[config.mk]
export PLATFORM = ihp-sg13g2
export DESIGN_NAME = ram_march_tester
export DESIGN_NICKNAME = d
export VERILOG_FILES = /design/src/rtl/ram_test_pkg.sv /design/src/rtl/march_addr_seq.sv /design/src/rtl/ram_march_tester.sv
export SDC_FILE = /design/constraint.sdc
export NUM_CORES = 1
export LEC_CHECK = 0
export BUFFER_PORTS_ARGS = -buffer_cell sg13g2_buf_2
export CAP_MARGIN = 20
export CORE_ASPECT_RATIO = 0.7
export CORE_MARGIN = 25
export CORE_UTILIZATION = 40
export DETAILED_ROUTE_END_ITERATION = 7
export PLACE_DENSITY = 0.65
export SLEW_MARGIN = 10
export SYNTH_ARGS = -nofsm -noshare
export SYNTH_HDL_FRONTEND = slang
export SYNTH_SLANG_ARGS = --single-unit
export TNS_END_PERCENT = 20
[constraint.sdc]
create_clock -name clk -period 1.1 [get_ports clk]
set_input_delay 0.165 -clock clk [delete_from_list [all_inputs] [get_ports clk]]
set_output_delay 0.165 -clock clk [all_outputs]
set_load 0.01 [all_outputs]
[src/rtl/ram_test_pkg.sv]
// Shared types and March C- element tables for the RAM self-test initiator.
// Bit i of each table describes march element Mi.
package ram_test_pkg;

  typedef enum logic [1:0] {
    IDLE = 2'd0,
    WR   = 2'd1,
    RD   = 2'd2,
    FIN  = 2'd3
  } state_t;

  localparam int NUM_ELEM = 6;

  // M0 ^w0, M1 ^r0w1, M2 ^r1w0, M3 vr0w1, M4 vr1w0, M5 ^r0
  localparam logic [NUM_ELEM-1:0] ELEM_DOWN      = 6'b011000;
  localparam logic [NUM_ELEM-1:0] ELEM_HAS_READ  = 6'b111110;
  localparam logic [NUM_ELEM-1:0] ELEM_EXP_ONE   = 6'b010100;
  localparam logic [NUM_ELEM-1:0] ELEM_WR_ONE    = 6'b001010;
  localparam logic [NUM_ELEM-1:0] ELEM_HAS_WRITE = 6'b011111;

  // Looks up an element's table bit; out-of-range elements read as 0.
  function automatic logic elem_flag(input logic [NUM_ELEM-1:0] tbl, input logic [2:0] elem);
    logic flag;
    flag = 1'b0;
    for (int i = 0; i < NUM_ELEM; i++) begin
      if (elem == 3'(i)) flag = tbl[i];
    end
    return flag;
  endfunction

endpackage

[src/rtl/march_addr_seq.sv]
// Up/down address counter for one march element, loadable to 0 or to the
// top address, with a terminal-count flag that follows the direction.
module march_addr_seq #(
  parameter int ADDR_W = 4
) (
  input  logic              clk,
  input  logic              reset,
  input  logic              load,
  input  logic              load_max,
  input  logic              en,
  input  logic              down,
  output logic [ADDR_W-1:0] addr,
  output logic              tc
);

  localparam logic [ADDR_W-1:0] ADDR_MAX = {ADDR_W{1'b1}};
  localparam logic [ADDR_W-1:0] ADDR_ONE = {{(ADDR_W-1){1'b0}}, 1'b1};

  // Address register: load takes priority over stepping.
  always_ff @(posedge clk or negedge reset) begin
    if (!reset) begin
      addr <= '0;
    end else if (load) begin
      addr <= load_max ? ADDR_MAX : '0;
    end else if (en) begin
      addr <= down ? (addr - ADDR_ONE) : (addr + ADDR_ONE);
    end else begin
      addr <= addr;
    end
  end

  assign tc = down ? (addr == '0) : (addr == ADDR_MAX);

endmodule

[src/rtl/ram_march_tester.sv]
// March C- built-in self-test initiator: sequences the RAM port through six
// march elements, compares every read and records pass/fail and first failure.
module ram_march_tester
  import ram_test_pkg::*;
#(
  parameter int ADDR_W = 4,
  parameter int DATA_W = 4
) (
  input  logic              clk,
  input  logic              reset,
  input  logic              start,
  output logic              busy,
  output logic              done,
  output logic              pass,
  output logic [7:0]        err_count,
  output logic [ADDR_W-1:0] fail_addr,
  output logic [DATA_W-1:0] fail_data,
  output logic [2:0]        fail_elem,
  output logic [ADDR_W-1:0] ram_addr,
  output logic [DATA_W-1:0] ram_data_in,
  output logic              ram_we,
  output logic              ram_re,
  input  logic [DATA_W-1:0] ram_data_out
);

  localparam logic [DATA_W-1:0] WORD_ONES = {DATA_W{1'b1}};
  localparam logic [DATA_W-1:0] WORD_ZERO = {DATA_W{1'b0}};
  localparam logic [7:0]        ERR_MAX   = 8'd255;

  state_t            state;
  state_t            state_nxt;
  logic [2:0]        elem;
  logic [2:0]        elem_nxt;
  logic [2:0]        elem_inc;
  logic              seq_load;
  logic              seq_load_max;
  logic              seq_en;
  logic              seq_down;
  logic              seq_tc;
  logic [ADDR_W-1:0] seq_addr;
  logic              start_acc;
  logic              to_fin;
  logic              mismatch;
  logic [DATA_W-1:0] exp_word;
  logic [DATA_W-1:0] wr_word;
  logic [7:0]        err_nxt;

  assign elem_inc = elem + 3'd1;
  assign seq_down = elem_flag(ELEM_DOWN, elem);
  assign exp_word = elem_flag(ELEM_EXP_ONE, elem) ? WORD_ONES : WORD_ZERO;
  assign wr_word  = elem_flag(ELEM_WR_ONE, elem) ? WORD_ONES : WORD_ZERO;
  assign mismatch = (state == RD) && (ram_data_out != exp_word);
  assign err_nxt  = (mismatch && (err_count != ERR_MAX)) ? (err_count + 8'd1) : err_count;

  march_addr_seq #(
    .ADDR_W(ADDR_W)
  ) u_addr_seq (
    .clk     (clk),
    .reset   (reset),
    .load    (seq_load),
    .load_max(seq_load_max),
    .en      (seq_en),
    .down    (seq_down),
    .addr    (seq_addr),
    .tc      (seq_tc)
  );

  // State and element registers.
  always_ff @(posedge clk or negedge reset) begin
    if (!reset) begin
      state <= IDLE;
      elem  <= 3'd0;
    end else begin
      state <= state_nxt;
      elem  <= elem_nxt;
    end
  end

  // Next-state logic and address-counter control.
  always_comb begin
    state_nxt    = state;
    elem_nxt     = elem;
    seq_load     = 1'b0;
    seq_load_max = 1'b0;
    seq_en       = 1'b0;
    start_acc    = 1'b0;
    to_fin       = 1'b0;
    case (state)
      IDLE: begin
        if (start) begin
          start_acc = 1'b1;
          state_nxt = WR;
          elem_nxt  = 3'd0;
          seq_load  = 1'b1;
        end else begin
          state_nxt = IDLE;
        end
      end
      WR: begin
        // Last address of the element: reload for the next element.
        if (seq_tc) begin
          elem_nxt     = elem_inc;
          seq_load     = 1'b1;
          seq_load_max = elem_flag(ELEM_DOWN, elem_inc);
          state_nxt    = elem_flag(ELEM_HAS_READ, elem_inc) ? RD : WR;
        end else begin
          seq_en    = 1'b1;
          state_nxt = elem_flag(ELEM_HAS_READ, elem) ? RD : WR;
        end
      end
      RD: begin
        if (elem_flag(ELEM_HAS_WRITE, elem)) begin
          state_nxt = WR;
        end else if (seq_tc) begin
          state_nxt = FIN;
          to_fin    = 1'b1;
        end else begin
          seq_en    = 1'b1;
          state_nxt = RD;
        end
      end
      FIN: begin
        state_nxt = IDLE;
      end
      default: begin
        state_nxt = IDLE;
      end
    endcase
  end

  // Result registers: cleared on an accepted start, updated on read compares.
  always_ff @(posedge clk or negedge reset) begin
    if (!reset) begin
      pass      <= 1'b0;
      err_count <= 8'd0;
      fail_addr <= '0;
      fail_data <= '0;
      fail_elem <= 3'd0;
    end else if (start_acc) begin
      pass      <= 1'b0;
      err_count <= 8'd0;
      fail_addr <= '0;
      fail_data <= '0;
      fail_elem <= 3'd0;
    end else begin
      err_count <= err_nxt;
      if (mismatch && (err_count == 8'd0)) begin
        fail_addr <= seq_addr;
        fail_data <= ram_data_out;
        fail_elem <= elem;
      end
      if (to_fin) begin
        pass <= (err_nxt == 8'd0);
      end
    end
  end

  assign busy        = (state == WR) || (state == RD);
  assign done        = (state == FIN);
  assign ram_we      = (state == WR);
  assign ram_re      = (state == RD);
  assign ram_addr    = busy ? seq_addr : '0;
  assign ram_data_in = ram_we ? wr_word : WORD_ZERO;

endmodule

==> impl_metrics.env <==
export IMPL_rsz0062_at_grt="true"
export IMPL_drive_gt1_frac=0.2654
export IMPL_dpl_cell_area_mm2=0.003694
export IMPL_yosysWarnings=1
export IMPL_final_nets=311
export IMPL_globalplace_congestion=0.5199
export IMPL_hp_class="in -> reg"
export IMPL_area_growth_pct=30.67
export IMPL_die_area_mm2=0.01917
export IMPL_dr_total_vias=1731
export IMPL_vdd_drop_max_uv=9442
export IMPL_routed_wl_um=6998
export IMPL_worst_slack_ns=-0.06526
export IMPL_fill_cells=435
export IMPL_track_usage=0.04983
export IMPL_dpl_hpwl_um=5378
export IMPL_synth_cell_types=34
export IMPL_routed_wl_metal3_um=3372
export IMPL_synth_main_ff_cell="dfrbpq_1"
export IMPL_timing_fmax_ghz=0.8582
export IMPL_io_pins=39
export IMPL_first_global_vias=1726
export IMPL_wl_per_cell_um=22.65
export IMPL_final_util=0.5379
export IMPL_die_w_um=155.1
export IMPL_hold_viol=0
export IMPL_wl_metal4_um=140
export IMPL_crit_path_start_kind="flop"
export IMPL_clk_pin_slew_ns=0.04
export IMPL_final_common_cell="buf_1"
export IMPL_cts_tree="done"
export IMPL_relSlewSlack=0.9046
export IMPL_final_antenna_net_count=0
export IMPL_fin_crit_sh=1.059
export IMPL_cp_max_fo=6
export IMPL_viasPerCell=5.602
export IMPL_slew_viol_final=0
export IMPL_p_total_w=0.002746
export IMPL_grt_pass1_wl_um=10840
export IMPL_drt_iter0_markers=91
export IMPL_coreArea_mm2=0.007515
export IMPL_detail_route_first_pass_iterations=4
export IMPL_required_ns=1.19
export IMPL_n_tap_cell=0
export IMPL_end_kind="flop"
export IMPL_final_area_mm2=0.004042
export IMPL_power_leakage_nw=239.0
export IMPL_ys_seq_area_frac=0.4593
export IMPL_root_buffer="buf_4"
export IMPL_syn_avg_cell_area_um2=15.47
export IMPL_finalSetupViolCount=26
export IMPL_cts_hold_fix_buffers=0
export IMPL_drc=0
export IMPL_worst_pin_slew_ns=0.2392
export IMPL_start_util=0.4116
export IMPL_violations="negative setup slack"
export IMPL_post_route_min_period_ns=1.165
export IMPL_io_buffers=38
export IMPL_finalClockSkew_ns=0.005469
export IMPL_clk_path_buf_depth=2
export IMPL_drv_fanout=0
export IMPL_drv_cap=0
export IMPL_crit_arrival_ns=1.26
export IMPL_gr_total_overflow=0
export IMPL_power_density_mw_per_mm2=679.2
export IMPL_outcome="finished, violations left"
export IMPL_clock_sink_count=29
export IMPL_worstSkewPairLatency_ns=0.22
export IMPL_crit_type="reg -> reg"
export IMPL_syn_area_mm2=0.003094
export IMPL_antenna_found_initial=0
export IMPL_place_ws_ns=-0.04307
export IMPL_synth_nets=207
export IMPL_syn_inst=200
export IMPL_mostFrequentLayoutCells="60 x buf_1, 47 x buf_2, 32 x nand2_1"
export IMPL_num_antenna_cells=0
export IMPL_ys_seq_elements=29
export IMPL_cts_max_level=3
export IMPL_rows=19
export IMPL_cts_buffers=9
export IMPL_top_layer="Metal4"
export IMPL_metal2Wirelength_um=3485
export IMPL_grt_start_max_net_pins=9
export IMPL_die_y_um=123.6
## cells in the mapped netlist, types with 3 or more instances
master / count / area, um^2
and3_1: 4 / 50.80
a21o_1: 4 / 50.80
nand4_1: 5 / 54.43
nand3_1: 6 / 54.43
dfrbpq_1: 29 / 1421
nor4_1: 3 / 32.66
nand2b_1: 3 / 27.22
nor3_1: 5 / 45.36
a22oi_1: 3 / 32.55
inv_1: 8 / 43.55
buf_4: 4 / 58.06
nand2_1: 33 / 239.5
buf_2: 3 / 27.22
buf_1: 5 / 36.29
a21oi_1: 14 / 127.0
nor2_1: 10 / 72.58
or2_1: 4 / 36.29
and2_1: 11 / 99.79
o21ai_1: 25 / 226.8
## where the power goes
group	internal [W]	switching [W]
Combinational	0.000209	0.000226
Clock	0.000348	0.000283
Sequential	0.00162	0.0000578
## cell families after synthesis
kind of cell,after synthesis,share of synthesized area
xor gates and xnor gates,4,0.01877
muxes,3,0.01818
buffers and inverters,22,0.07566
AOI/OAI and AO/OA,46,0.1413
DFF,29,0.4593
and+or+nand+nor,96,0.2868
## routing by layer
layer	up-vias	track usage
Metal5	-	0
Metal4	0	0
Metal3	33	0.08739
Metal2	775	0.1146
Metal1	923	-
## worst max-delay path, cell delays in order, from the launching register on
cell and delay, ns:
dfrbpq_2 0.22, xor2_1 0.17, a21oi_2 0.10, nor3_2 0.17
nand4_1 0.18, xor2_1 0.14, nor2_1 0.06
## state kept, by name, indices dropped and copies added (netlist names)
| register | flops |
|---|---|
| fail_data | 4 |
| state | 2 |
| err_count | 8 |
| u_addr_seq.addr | 4 |
| fail_elem | 3 |
| fail_addr | 4 |
| pass | 1 |
| elem | 3 |
## final cells by class
class                      instances  area, um^2  area share
inverter                           8       43.55     0.01077
clock buffer                      13       159.7     0.03950
clock inverter                     3       16.33    0.004040
timing repair buffer             107       909.0      0.2249
multi-input combinational        149        1484      0.3671
sequential                        29        1430      0.3537
## timing repair
action | in CTS | in global routing
setup endpoints to repair | 30 | 38
gates cloned | 0 | 0
pin swaps | 4 | 13
resized for setup | 11 | 9
setup buffers | 6 | 6
## worst paths after layout
check	start	to	slack, ns	cells past startpoint
hold reg to reg	fail_data[3]$_DFFE_PN0P_	fail_data[3]$_DFFE_PN0P_	0.29	2
max in group asynchronous	reset	fail_elem[1]$_DFFE_PN0P_	0.60	2
hold / removal	ram_data_out[3]	fail_data[3]$_DFFE_PN0P_	0.12	3
min in group asynchronous	reset	u_addr_seq.addr[2]$_DFFE_PN0P_	0.19	1
setup reg to reg	elem[1]$_DFFE_PN0P_	err_count[6]$_DFF_PN0_	-0.07	6
setup / recovery	elem[1]$_DFFE_PN0P_	err_count[6]$_DFF_PN0_	-0.07	6
## through the flow
step / TNS, ns / instances / hold slack (ns)
after floorplan: -0.04931 / 200 / 0.2606
after global placement: -0.08356 / 281 / 0.2815
after detailed placement: -0.1838 / 281 / 0.2850
after CTS: -0.2091 / 303 / 0.1108
after global routing: -3.771 / 309 / 0.1020
final: -0.6526 / 309 / 0.1218
No activity file was read; power rests on OpenSTA's default activity.
